## src/rtl/countdown_sequencer_if.sv

```systemverilog
// Control/status bundle between the push-button front end, the one-second
// timer and the display decoders for the BCD countdown sequencer.
interface countdown_sequencer_if;
    logic       load_i;
    logic [7:0] preset_i;
    logic       start_i;
    logic       pause_i;
    logic       tick_i;
    logic       timer_rst_n_o;
    logic       timer_start_o;
    logic [3:0] tens_o;
    logic [3:0] ones_o;
    logic       busy_o;
    logic       done_o;
    logic       timeout_o;

    modport slave (
        input  load_i, preset_i, start_i, pause_i, tick_i,
        output timer_rst_n_o, timer_start_o, tens_o, ones_o, busy_o, done_o, timeout_o
    );

    modport master (
        output load_i, preset_i, start_i, pause_i, tick_i,
        input  timer_rst_n_o, timer_start_o, tens_o, ones_o, busy_o, done_o, timeout_o
    );
endinterface

```

## src/rtl/countdown_sequencer.sv

```systemverilog
// Two-digit BCD seconds countdown: sequences the one-second timer (reset/start)
// and decrements the count on each timer tick; all outputs registered.
module countdown_sequencer #(
    parameter logic [7:0] DEFAULT_PRESET = 8'h30
) (
    input  logic           clk,
    input  logic           rst,
    countdown_sequencer_if.slave cs
);

    typedef enum logic [1:0] {IDLE, RUN, PAUSE, DONE} state_t;

    state_t     state_q, state_d;
    logic [3:0] tens_q, ones_q, tens_d, ones_d;
    logic [7:0] reload_q, reload_d;
    logic [3:0] clamp_tens, clamp_ones;
    logic       cnt_zero, cnt_one;

    logic       timer_rst_n_q, timer_start_q, busy_q, done_q, timeout_q;
    logic       timer_rst_n_d, timer_start_d, busy_d, done_d, timeout_d;

    assign clamp_tens = (cs.preset_i[7:4] > 4'd9) ? 4'd9 : cs.preset_i[7:4];
    assign clamp_ones = (cs.preset_i[3:0] > 4'd9) ? 4'd9 : cs.preset_i[3:0];
    assign cnt_zero   = (tens_q == 4'd0) && (ones_q == 4'd0);
    assign cnt_one    = (tens_q == 4'd0) && (ones_q == 4'd1);

    always_comb begin
        state_d  = state_q;
        tens_d   = tens_q;
        ones_d   = ones_q;
        reload_d = reload_q;

        // load wins over everything, but a running count cannot be disturbed
        if (cs.load_i && state_q != RUN) begin
            tens_d   = clamp_tens;
            ones_d   = clamp_ones;
            reload_d = {clamp_tens, clamp_ones};
            state_d  = IDLE;
        end else begin
            case (state_q)
                IDLE: begin
                    if (cs.start_i && !cnt_zero) state_d = RUN;
                end
                RUN: begin
                    if (cs.tick_i && !cnt_zero) begin
                        if (ones_q == 4'd0) begin
                            ones_d = 4'd9;
                            tens_d = tens_q - 4'd1;
                        end else begin
                            ones_d = ones_q - 4'd1;
                        end
                    end
                    // reaching 00 beats a coincident pause
                    if (cs.tick_i && cnt_one) state_d = DONE;
                    else if (cs.pause_i)      state_d = PAUSE;
                end
                PAUSE: begin
                    if (cs.start_i) state_d = RUN;
                end
                DONE: begin
                    if (cs.start_i) begin
                        tens_d = reload_q[7:4];
                        ones_d = reload_q[3:0];
                        if (reload_q != 8'h00) state_d = RUN;
                    end
                end
                default: state_d = IDLE;
            endcase
        end
    end

    // Outputs reflect the state being entered so they are valid with it.
    always_comb begin
        timer_rst_n_d = (state_d == RUN);
        timer_start_d = (state_d == RUN) && (state_q != RUN);
        busy_d        = (state_d == RUN) || (state_d == PAUSE);
        done_d        = (state_d == DONE) && (state_q == RUN);
        timeout_d     = (state_d == DONE);
    end

    always_ff @(posedge clk or negedge rst) begin
        if (!rst) begin
            state_q       <= IDLE;
            tens_q        <= DEFAULT_PRESET[7:4];
            ones_q        <= DEFAULT_PRESET[3:0];
            reload_q      <= DEFAULT_PRESET;
            timer_rst_n_q <= 1'b0;
            timer_start_q <= 1'b0;
            busy_q        <= 1'b0;
            done_q        <= 1'b0;
            timeout_q     <= 1'b0;
        end else begin
            state_q       <= state_d;
            tens_q        <= tens_d;
            ones_q        <= ones_d;
            reload_q      <= reload_d;
            timer_rst_n_q <= timer_rst_n_d;
            timer_start_q <= timer_start_d;
            busy_q        <= busy_d;
            done_q        <= done_d;
            timeout_q     <= timeout_d;
        end
    end

    assign cs.tens_o        = tens_q;
    assign cs.ones_o        = ones_q;
    assign cs.timer_rst_n_o = timer_rst_n_q;
    assign cs.timer_start_o = timer_start_q;
    assign cs.busy_o        = busy_q;
    assign cs.done_o        = done_q;
    assign cs.timeout_o     = timeout_q;

endmodule

```

## src/flat_wrapper.sv

```systemverilog
// flat-port wrapper written by rule: the top's interface ports become plain ports
module countdown_sequencer_flat 
#(
    parameter logic [7:0] DEFAULT_PRESET = 8'h30
)
  (clk, rst, cs_load_i, cs_preset_i, cs_start_i, cs_pause_i, cs_tick_i, cs_timer_rst_n_o, cs_timer_start_o, cs_tens_o, cs_ones_o, cs_busy_o, cs_done_o, cs_timeout_o);
  countdown_sequencer_if cs_i ();
  input  logic clk;
  input  logic rst;
  input wire logic [$bits(cs_i.load_i)-1:0] cs_load_i;
  input wire logic [$bits(cs_i.preset_i)-1:0] cs_preset_i;
  input wire logic [$bits(cs_i.start_i)-1:0] cs_start_i;
  input wire logic [$bits(cs_i.pause_i)-1:0] cs_pause_i;
  input wire logic [$bits(cs_i.tick_i)-1:0] cs_tick_i;
  output wire logic [$bits(cs_i.timer_rst_n_o)-1:0] cs_timer_rst_n_o;
  output wire logic [$bits(cs_i.timer_start_o)-1:0] cs_timer_start_o;
  output wire logic [$bits(cs_i.tens_o)-1:0] cs_tens_o;
  output wire logic [$bits(cs_i.ones_o)-1:0] cs_ones_o;
  output wire logic [$bits(cs_i.busy_o)-1:0] cs_busy_o;
  output wire logic [$bits(cs_i.done_o)-1:0] cs_done_o;
  output wire logic [$bits(cs_i.timeout_o)-1:0] cs_timeout_o;
  assign cs_i.load_i = cs_load_i;
  assign cs_i.preset_i = cs_preset_i;
  assign cs_i.start_i = cs_start_i;
  assign cs_i.pause_i = cs_pause_i;
  assign cs_i.tick_i = cs_tick_i;
  assign cs_timer_rst_n_o = cs_i.timer_rst_n_o;
  assign cs_timer_start_o = cs_i.timer_start_o;
  assign cs_tens_o = cs_i.tens_o;
  assign cs_ones_o = cs_i.ones_o;
  assign cs_busy_o = cs_i.busy_o;
  assign cs_done_o = cs_i.done_o;
  assign cs_timeout_o = cs_i.timeout_o;
  countdown_sequencer #(.DEFAULT_PRESET(DEFAULT_PRESET)) u_core (.clk(clk), .rst(rst), .cs(cs_i));
endmodule
```

## config.mk

```make
export PLATFORM = ihp-sg13g2
export DESIGN_NAME = countdown_sequencer_flat
export DESIGN_NICKNAME = d
export VERILOG_FILES = /design/src/rtl/countdown_sequencer_if.sv /design/src/rtl/countdown_sequencer.sv /design/src/flat_wrapper.sv
export SDC_FILE = /design/constraint.sdc
export NUM_CORES = 1
export LEC_CHECK = 0
export BUFFER_PORTS_ARGS = -buffer_cell sg13g2_buf_2
export CORE_MARGIN = 22
export CORE_UTILIZATION = 25
export CTS_BUF_LIST = sg13g2_buf_8
export DETAILED_ROUTE_END_ITERATION = 12
export PLACE_DENSITY = 0.51
export SLEW_MARGIN = 20
export SYNTH_ARGS = -nofsm -noshare
export SYNTH_HDL_FRONTEND = slang
export SYNTH_SLANG_ARGS = --single-unit
export TNS_END_PERCENT = 50
```

## constraint.sdc

```tcl
create_clock -name clk -period 3.2 [get_ports clk]
set_input_delay 0.64 -clock clk [delete_from_list [all_inputs] [get_ports clk]]
set_output_delay 0.64 -clock clk [all_outputs]
set_load 0.02 [all_outputs]
```

Word-level counts from Yosys, hierarchy flattened
Index checks and enable logic that the tools add are counted.
{"block": "totals", "elab_cells": 61, "out_inout_bits": 13, "input_bits": 14, "register_bits": 23}
{"block": "op_classes", "reduce_logical": 17, "n_mux": 20, "n_lt_le_gt_ge": 2, "add_sub_neg": 2, "n_eq_ne": 11}
{"cell": "4-bit two-way mux", "count": 10}
{"cell": "4-bit one-hot mux with 2 select lines", "count": 2}
{"cell": "2-bit two-way mux", "count": 7}
{"cell": "2-bit equality test (second input constant)", "count": 4}
{"cell": "4-bit > comparator (second input constant)", "count": 2}
{"cell": "1-bit logical AND", "count": 8}
{"cell": "4-bit zero test", "count": 2}
{"cell": "2-bit one-hot mux with 4 select lines", "count": 1}
{"cell": "8-bit nonzero test", "count": 1}
{"cell": "4-bit by 1-bit subtractor with 4-bit output (second input constant)", "count": 2}
{"cell": "3-bit by 1-bit != test with 1-bit output (second input constant)", "count": 2}
{"cell": "2-bit by 1-bit equality test with 1-bit output (second input constant)", "count": 2}
{"cell": "4-bit by 1-bit equality test with 1-bit output (second input constant)", "count": 1}
{"cell": "4-bit AND reduction", "count": 1}
{"cell": "3-bit by 2-bit != test with 1-bit output (second input constant)", "count": 1}
{"cell": "3-bit AND reduction", "count": 1}
{"cell": "3-bit nonzero test", "count": 1}
{"cell": "2-bit zero test", "count": 1}
{"cell": "2-bit by 1-bit != test with 1-bit output (second input constant)", "count": 1}
{"cell": "1-bit zero test", "count": 1}
{"cell": "1-bit logical OR", "count": 1}

Logic depth before layout (Yosys ltp)
Gate-level depths: netlist of the first run.
{"block": "depth", "depth_word": 9, "mapped_depth": 6, "mapped_depth_nobuf": 5}

Least setup slack after synthesis of the first run
OpenSTA, ideal clock, no wires.
{"block": "synth_timing", "kind": "input-to-reg", "from": "in cs_start_i", "to": "reg u_core.ones_q[0], in the netlist u_core.cs.ones_o[0]", "cell_stages": 6, "setup_ps": 127, "arrival_ps": 1250, "path_slack_ps": 1823, "required_ps": 3073, "n_path_buf": 1, "path_cell_list": "nand2b_1 -> a21oi_1 -> or3_1 -> buf_2 -> a21oi_1 -> a22oi_1"}
{"block": "synth_between", "elab_chain_cells": 2}
{"item": "start: declaration", "line_no": "flat_wrapper.sv:12", "text": "input wire logic [$bits(cs_i.start_i)-1:0] cs_start_i;"}
{"item": "3-bit by 2-bit != test with 1-bit output (no line)"}
{"item": "3-bit AND reduction (no line)"}
{"item": "end signal: assignment", "line_no": "countdown_sequencer.sv:85", "text": "ones_q <= DEFAULT_PRESET[3:0];"}
{"item": "end signal: assignment", "line_no": "countdown_sequencer.sv:95", "text": "ones_q <= ones_d;"}
{"item": "end: declaration", "line_no": "countdown_sequencer.sv:14", "text": "logic [3:0] tens_q, ones_q, tens_d, ones_d;"}
No other way between the ends.
A chain may end at the register's enable or synchronous reset.

Worst setup path after layout of the first run
{"block": "layout_timing", "from": "in cs_load_i", "to": "reg u_core.ones_q[2], in the netlist u_core.cs.ones_o[2]"}
{"block": "layout_between", "elab_chain_cells": 3, "elab_cells_between_ends": 6, "classes_between": "eq/ne: 2; mux: 1; reduce/logical: 3"}
{"item": "start: declaration", "line_no": "flat_wrapper.sv:10", "text": "input wire logic [$bits(cs_i.load_i)-1:0] cs_load_i;"}
{"item": "1-bit logical AND (*)", "line_no": "countdown_sequencer.sv:34", "text": "if (cs.load_i && state_q != RUN) begin"}
{"item": "3-bit by 1-bit != test with 1-bit output (no line), or another cell as far along"}
{"item": "3-bit AND reduction (no line)"}
Mark *: on every way between the ends. The rest lies on a longest branch, timed or not.

==> results of run 1 <==
==> final cells by class <==
cell class	instances	area [sq um]	area share (%)
clock buffers	5	118	4.38
clock inverters	1	5.44	0.202
inverters	11	59.9	2.23
flip-flops and latches	23	1130	41.9
repair buffers	34	294	10.9
multi-input cells	101	1090	40.4
==> cells by family after synthesis <==
logic type      count (synthesis)  synth area share (%)
xor+xnor                        3                  1.89
flops                          23                  48.9
simple gates                   55                  23.9
compound gates                 38                  17.4
buf+inv                        15                  4.01
mux                             5                  3.93
==> power breakdown <==
part	internal [mW]	switching, mW
Combinational	0.187	0.227
Sequential	0.544	0.0679
Clock	0.116	0.0740
Total	0.847	0.369
==> stage by stage <==
stage / std cells / total power, mW
floorplan: 139 / 0.897
finish: 175 / 1.22
CTS: 175 / 1.23
global route: 175 / 1.29
global placement: 169 / 1.04
detailed placement: 169 / 1.03
==> critical path, delay by kind of cell <==
kind | cells | cell delay (ns)
simple gates | 2 | 0.27
compound gates | 2 | 0.23
buf+inv | 3 | 0.35
==> metal layers <==
layer | share of wire, % | vias to the layer above | GRT usage, % | wire length [um]
Metal1 | - | 589 | - | -
Metal5 | 0 | - | 0 | 0
Metal3 | 47 | 15 | 5.74 | 2240
Metal4 | 1.5 | 0 | 0 | 71
Metal2 | 52 | 514 | 8.34 | 2450
==> registers in the layout, indices dropped and copies added, names as in the netlist <==
register	flops
u_core.cs.busy_o	1
u_core.reload_q	8
u_core.cs.timer_rst_n_o	1
u_core.state_q	2
u_core.cs.ones_o	4
u_core.cs.done_o	1
u_core.cs.timer_start_o	1
u_core.cs.timeout_o	1
u_core.cs.tens_o	4
==> path summary, 6_finish.rpt <==
path                       depth (start not counted)          startpoint  slack [ns]                  end
min in group asynchronous                          1                 rst        0.71   u_core.reload_q[6]
hold reg to reg                                    2  u_core.reload_q[4]        0.32   u_core.reload_q[4]
setup reg to reg                                   6   u_core.state_q[1]        1.93  u_core.cs.ones_o[3]
setup / recovery                                   7           cs_load_i        1.74  u_core.cs.ones_o[2]
max in group asynchronous                          3                 rst        2.05  u_core.cs.timeout_o
hold / removal                                     2  u_core.reload_q[4]        0.32   u_core.reload_q[4]
==> Yosys cell counts (6+ instances only) <==
| cell type | instances | area, sq um |
|---|---|---|
| a21oi_1 | 8 | 72.6 |
| a221oi_1 | 6 | 87.1 |
| dfrbpq_1 | 23 | 1130 |
| inv_1 | 11 | 59.9 |
| nand2_1 | 8 | 58.1 |
| nand2b_1 | 6 | 54.4 |
| nor2_1 | 8 | 58.1 |
| o21ai_1 | 15 | 136 |
==> impl_results.md, run 1 <==
- Fin nets: 190
- LEAKAGE: 403 nW
- Clock root cell: buf_8
- CP max stage delay: 0.21 ns
- Critical Path RT: 3.22 ns
- Core area: 9030 sq um
- Worst-path clk slew: 0.03 ns
- Final worst path period share: 45.7%
- Initial antenna violation count: 0
- Seq/Total Area, Yosys: 48.9%
- Buffers added on ports: 26
- Synth unique cells: 28
- PostCTS Resize Cnt: 0
- Placed cell area: 2570 sq um
- Via density: 6.39
- First-pass GRT wire length: 7310 um
- Endpoints failing setup: 0
- Hold Path Class: reg -> reg
- Initial core utilization: 25.5%
- Final Util: 29.8%
- Tmin final: 1.46 ns
- Final antenna-violating net count: 0
- Setup crit end kind: register
- Depth of the CTS H-tree: 2
- Synthesis-to-finish area growth: 16.7%
- Cells after synthesis: 139
- CP arrival: 1.48 ns
- CTS tree: built
- Routed WL: 4760 um
- Crit Path Class: in -> reg
- Slew margin rel.: 86.6%
- RSZ-0062 raised after global routing: false
- Post-CTS Setup Inserts: 0
- Detailed-route via count: 1118
- Critical-path top delay cell: buf_1
- Gpl congestion: 0.527
- Clock buffer depth: 2
- Max Slew Vio Count: 0
- Yosys reg bits: 23
- Share of layout cells above drive strength 1: 21.7%
- Worst-Margin Slew: 0.337 ns
- Vias in the first global route: 1172
- Most common cell after layout, fill and taps aside: buf_2
- Final Skew: 0.00405 ns
- Worst hold slack: 0.321 ns
- Max-fanout violation count: 0
- Final WS setup: 1.74 ns
- Max FO, Critical Path: 7
- Syn Area/Cell: 16.6 sq um
- Congestion Overflow GR: 0
- DR WL/cell: 27.2 um
- Max-cap violations: 0
- Maximum vdd drop: 3.11 mV
- Synth Net Count: 153
- Most frequent cells in the layout: buf_2 (26), dfrbpq_1 (23), o21ai_1 (15)
- DRT iter0 DRCs: 41
- Final Instance Area: 2690 sq um
- CP cell instances: buf_2, inv_1, nor2_1, buf_1, nor2_1, a221oi_1, o21ai_1
- # clock sinks: 23
- Largest net degree at the start of global routing: 9
- Fin Setup TNS: 0 ns
- CP startpoint kind: input port
- Hold Vio Cnt, Final: 0
- Std-Cell Rows: 25
- Most Frequent Cell on Critical Path: nor2_1
- Fmax: 684 MHz
- Filler Cell Count: 630
- # Taps: 0
- Drt pass-1 iters: 4
- PD cells: 452 nW/um^2
- Count of hold-fix buffers inserted at cts: 0
- Total die area: 19600 sq um
- Die W: 140 um
- Status: finished clean
- Die H: 140 um
- Yosys Warn Count: 1
- Total GRT Usage: 3.44%
- Primary FF master, synth: dfrbpq_1
- Detail Placement HPWL: 3740 um
- Synthesized area: 2310 sq um
- CTS Buf Count: 5
- Boundary Pins: 27
- DRC Markers: 0
- Worst skew pair latency: 0.15 ns
- Pre-CTS setup slack: 1.58 ns
- Diode count: 0
Note: power is estimated with default switching activity, not from simulation.
==> run 2: changes to the inputs <==
Clock period 3.2 ns to 1.4 ns, I/O delays scaled along.
==> impl_results.md, run 2 (synthesis results as in run 1) <==
- Core area: 9030 sq um (unchanged)
- Std-Cell Rows: 25 (unchanged)
- Detail Placement HPWL: 3860 um (+3.1%)
- Share of layout cells above drive strength 1: 21.7% (+0.025 points)
- Final antenna-violating net count: 0 (unchanged)
- Total GRT Usage: 3.53% (+0.083 points)
- Pre-CTS setup slack: 0.182 ns (-1.40 ns)
- Flop-to-flop setup slack: 0.17 ns (-1.76 ns)
- Drt pass-1 iters: 4 (unchanged)
- Routed Metal2 length: 2480 um (+1.1%)
- Congestion Overflow GR: 0 (unchanged)
- Metal3 wire length: 2300 um (+2.6%)
- Final Skew: 0.00289 ns (-0.00116 ns)
- Worst-path clk slew: 0.03 ns (about the same)
- Die W: 140 um (unchanged)
- Crit Path Class: reg -> reg
- Fin Setup TNS: 0 ns (unchanged)
- Critical Path RT: 1.42 ns (-1.80 ns)
- Setup crit end kind: register
- CP startpoint: u_core.cs.tens_o[0]
- Worst-Margin Slew: 0.242 ns (-0.0953 ns)
- First-pass GRT wire length: 7510 um (+2.8%)
- Clock root cell: buf_8
- Top reg by flops: u_core.reload_q
- DP Cell Count: 175 (+3.6%)
- Initial core utilization: 25.5% (unchanged)
- Cells on Worst Hold Path: 2 (unchanged)
- DRT iter0 DRCs: 47 (+15%)
- Largest net degree at the start of global routing: 9 (unchanged)
- CTS tree: built
- Boundary Pins: 27 (unchanged)
- Endpoints failing setup: 0 (unchanged)
- Synthesis-to-finish area growth: 19.9%
- Hold Path Class: in -> reg
- Via density: 6.14 (-3.9%)
- Worst R2R End: u_core.cs.busy_o
- Final worst path period share: 88.1%
- Routed WL: 4820 um (+1.1%)
- RSZ-0062 raised after global routing: false
- Most common cell after layout, fill and taps aside: buf_2
- # clock sinks: 23 (unchanged)
- Clock buffer depth: 2 (unchanged)
- DR WL/cell: 26.2 um (-3.9%)
- Detailed-route via count: 1130 (+1.1%)
- PD cells: 1020 nW/um^2 (+130%)
- Max FFs per register: 8 (unchanged)
- Final Non-Filler Cells: 184 (+5.1%)
- Min-delay src: cs_preset_i[5]
- Die H: 140 um (unchanged)
- Status: finished clean
- DRC Markers: 0 (unchanged)
- CTS Buf Count: 5 (unchanged)
- CP startpoint kind: register
- Fmax: 811 MHz
- Diode count: 0 (unchanged)
- Placed cell area: 2620 sq um (+2.0%)
- Total die area: 19600 sq um (unchanged)
- Reg2reg start: u_core.cs.tens_o[0]
- Worst hold slack: 0.291 ns (-0.0303 ns)
- Metal4 wire length: 35 um (-51%)
- Worst reg2reg path depth: 6 (unchanged)
- Max Slew Vio Count: 0 (unchanged)
- Maximum vdd drop: 7.06 mV (+130%)
- Buffers added on ports: 26 (unchanged)
- Most frequent cells in the layout: buf_2 (27), dfrbpq_1 (23), o21ai_1 (15), buf_1 (15), inv_1 (12)
- Vias in the first global route: 1202 (+2.6%)
- Initial antenna violation count: 0 (unchanged)
- # Taps: 0 (unchanged)
- Max-fanout violation count: 0 (unchanged)
- Gpl congestion: 0.519 (-1.6%)
- Hold Vio Cnt, Final: 0 (unchanged)
- Max FO, Critical Path: 7 (unchanged)
- LEAKAGE: 401 nW (-0.47%)
- Slew margin rel.: 90.4% (+3.8 points)
- PostCTS Resize Cnt: 0 (unchanged)
- Final Instance Area: 2770 sq um (+2.8%)
- Max-cap violations: 0 (unchanged)
- Tmin final: 1.23 ns
- Final WS setup: 0.167 ns (-1.57 ns)
- Worst skew pair latency: 0.14 ns (about the same)
- Fin nets: 199 (+4.7%)
- CP arrival: 1.25 ns (-0.23 ns)
- Depth of the CTS H-tree: 2 (unchanged)
- Worst setup endpoint: u_core.cs.busy_o
-- run 2: cell count changes in the layout (fill, tap and decap cells not counted), sizes merged --
cell / delta
buf: +9
-- run 2: routing by layer --
| metal | up-vias | GRT usage [%] | share of wire, % |
|---|---|---|---|
| Metal5 | - | 0 | 0 |
| Metal4 | 0 | 0 | 0.73 |
| Metal3 | 4 | 6.06 | 48 |
| Metal1 | 606 | - | - |
| Metal2 | 520 | 8.29 | 52 |
-- run 2: report_power, final --
part / internal (mW) / switching, mW / total [mW]
combinational: 0.462 / 0.528 / 0.990
sequential: 1.24 / 0.159 / 1.40
clock: 0.265 / 0.168 / 0.434
total: 1.97 / 0.856 / 2.83
-- run 2: worst max-delay path: stages (launching register included) --
cell and delay (ns):
dfrbpq_1 0.24, nand3b_1 0.19, buf_1 0.13, nor4_2 0.19, a221oi_1 0.15, nor2_2 0.11
xor2_1 0.11
-- run 2: layout make-up --
cell class | count | area (sq um)
Inverter | 11 | 59.9
Sequential cell | 23 | 1130
Multi-Input combinational cell | 101 | 1090
Fill cell | 617 | 6260
Clock inverter | 1 | 5.44
Clock buffer | 5 | 118
Timing Repair Buffer | 43 | 368
-- run 2: how the worst min path moves through the flow --
| stage | endpoint |
|---|---|
| global placement | u_core.reload_q[4] |
| detailed placement | u_core.reload_q[4] |
| floorplan | u_core.reload_q[4] |
| global route | u_core.reload_q[5] |
| finish | u_core.reload_q[5] |
| CTS | u_core.reload_q[5] |
-- run 2: timing repair --
action / in CTS / in global routing
endpoints found under the setup margin: 0 / 1
setup buffers: 0 / 3
hold buffers: 0 / 0
-- run 2: through the flow --
| step | util, % | power [mW] |
|---|---|---|
| 2_1_floorplan | - | 2.05 |
| 3_3_place_gp | 29.0 | 2.40 |
| 3_5_place_dp | 29.0 | 2.39 |
| 4_1_cts | 30.4 | 2.84 |
| 5_1_grt | 30.6 | 3.00 |
| 6_report | 30.6 | 2.83 |
==> run 3: changes to the inputs <==
Settings changed: RECOVER_POWER set to 100.
==> impl_results.md, run 3 (synthesis results as in run 1) <==
- Status: finished clean
- Buffers added on ports: 26 (unchanged)
- # Taps: 0 (unchanged)
- Slew margin rel.: 90.5% (+0.13 points)
- Die W: 140 um (unchanged)
- Total die area: 19600 sq um (unchanged)
- Max-cap violations: 0 (unchanged)
- Depth of the CTS H-tree: 2 (unchanged)
- Max FFs per register: 8 (unchanged)
- Tmin final: 1.23 ns (-0.00313 ns)
- Final worst path period share: 87.9% (-0.22 points)
- Max-fanout violation count: 0 (unchanged)
- Filler Cell Count: 629 (+1.9%)
- Crit path buffers/inverters: 1 (unchanged)
- Count of hold-fix buffers inserted at cts: 0 (unchanged)
- Final WS setup: 0.170 ns (+0.00313 ns)
- Vias in the first global route: 1202 (unchanged)
- Pre-CTS setup slack: 0.182 ns (unchanged)
- Hold Vio Cnt, Final: 0 (unchanged)
- Core area: 9030 sq um (unchanged)
- Most frequent cells in the layout: buf_1 (31), dfrbpq_1 (23), o21ai_1 (15)
- Fin Setup TNS: 0 ns (unchanged)
- CP arrival: 1.25 ns (about the same)
- Worst skew pair latency: 0.14 ns (about the same)
- Crit Path Class: reg -> reg
- CP delay by family, top: simple AND/OR/NAND/NOR gates
- Detail Placement HPWL: 3860 um (unchanged)
- Hold Path Class: in -> reg
- DRT iter0 DRCs: 47 (unchanged)
- Endpoints failing setup: 0 (unchanged)
- CP max stage delay: 0.24 ns (about the same)
- First-pass GRT wire length: 7510 um (unchanged)
- CTS Buf Count: 5 (unchanged)
- Detailed-route via count: 1118 (-1.1%)
- Critical-path top delay cell: dfrbpq_1
- Maximum vdd drop: 6.87 mV (-2.7%)
- Worst-Margin Slew: 0.239 ns (-0.00319 ns)
- Synthesis-to-finish area growth: 18.1%
- Diode count: 0 (unchanged)
- CP startpoint kind: register
- Worst-path clk slew: 0.03 ns (about the same)
- Std-Cell Rows: 25 (unchanged)
- Fin nets: 199 (unchanged)
- Final antenna-violating net count: 0 (unchanged)
- CP cell instances: nand3b_1, buf_1, nor4_2, a221oi_1, nor2_2, xor2_1
- # clock sinks: 23 (unchanged)
- Total GRT Usage: 3.53% (unchanged)
- PostCTS Resize Cnt: 0 (unchanged)
- Top reg by flops: u_core.reload_q
- RSZ-0062 raised after global routing: false
- Initial core utilization: 25.5% (unchanged)
- PD cells: 1020 nW/um^2 (-0.15%)
- Critical Path RT: 1.42 ns (about the same)
- Fmax: 813 MHz (+0.25%)
- Congestion Overflow GR: 0 (unchanged)
- Share of layout cells above drive strength 1: 12.0% (-9.8 points)
- Routed WL: 4790 um (-0.64%)
- Initial antenna violation count: 0 (unchanged)
- Gpl congestion: 0.519 (unchanged)
- Via density: 6.08 (-1.1%)
- Final Skew: 0.00301 ns (+0.000123 ns)
- Setup crit end kind: register
- DR WL/cell: 26.0 um (-0.64%)
- Max Slew Vio Count: 0 (unchanged)
- Max FO, Critical Path: 7 (unchanged)
- Clock root cell: buf_8
- Largest net degree at the start of global routing: 9 (unchanged)
- Final Util: 30.2% (-0.46 points)
- Die H: 140 um (unchanged)
- Boundary Pins: 27 (unchanged)
- LEAKAGE: 401 nW (about the same)
- Clock buffer depth: 2 (unchanged)
- CTS tree: built
- DRC Markers: 0 (unchanged)
- Drt pass-1 iters: 4 (unchanged)
- Most common cell after layout, fill and taps aside: buf_1
## run 3: path summary, 6_finish.rpt
path                                     startpoint                   to  slack [ns]  depth (start not counted)
worst min-delay path                 cs_preset_i[5]   u_core.reload_q[5]        0.29                          2
max in group asynchronous                       rst  u_core.cs.ones_o[0]        0.69                          2
min in group asynchronous                       rst  u_core.cs.tens_o[2]        0.41                          1
worst min register to register   u_core.reload_q[4]   u_core.reload_q[4]        0.31                          2
worst max-delay path            u_core.cs.tens_o[0]     u_core.cs.busy_o        0.17                          6
worst max register to register  u_core.cs.tens_o[0]     u_core.cs.busy_o        0.17                          6
## run 3: timing repair
item	in CTS	in global routing
endpoints found under the setup margin	0	1
endpoints found under the hold margin	0	0
setup buffers	0	3
## run 3: where the power goes
part	internal (mW)	total [mW]	switching (mW)
registers	1.24	1.40	0.159
clock network	0.265	0.433	0.167
logic	0.422	0.944	0.521
## run 3: per-stage QoR
step / area, sq um / hold slack, ns / instances / power (mW)
after floorplan: 2310 / 0.273 / 139 / 2.05
after global placement: 2620 / 0.301 / 175 / 2.40
after detailed placement: 2620 / 0.302 / 175 / 2.39
after CTS: 2740 / 0.286 / 181 / 2.84
after global routing: 2720 / 0.289 / 184 / 2.95
final: 2720 / 0.291 / 184 / 2.78
## run 3: layout make-up
type	count	area, sq um	area share (%)
Clock buffer	5	118	4.33
Clock inverter	1	5.44	0.200
Inverter	11	59.9	2.20
Multi-Input combinational cell	101	1080	39.6
Sequential cell	23	1130	41.4
Timing Repair Buffer	43	334	12.3
## run 3: layer usage
metal | vias up | GRT usage, % | wire (um)
Metal5 | - | 0 | 0
Metal4 | 0 | 0 | 31
Metal3 | 4 | 6.06 | 2290
Metal2 | 508 | 8.29 | 2460
Metal1 | 606 | - | -
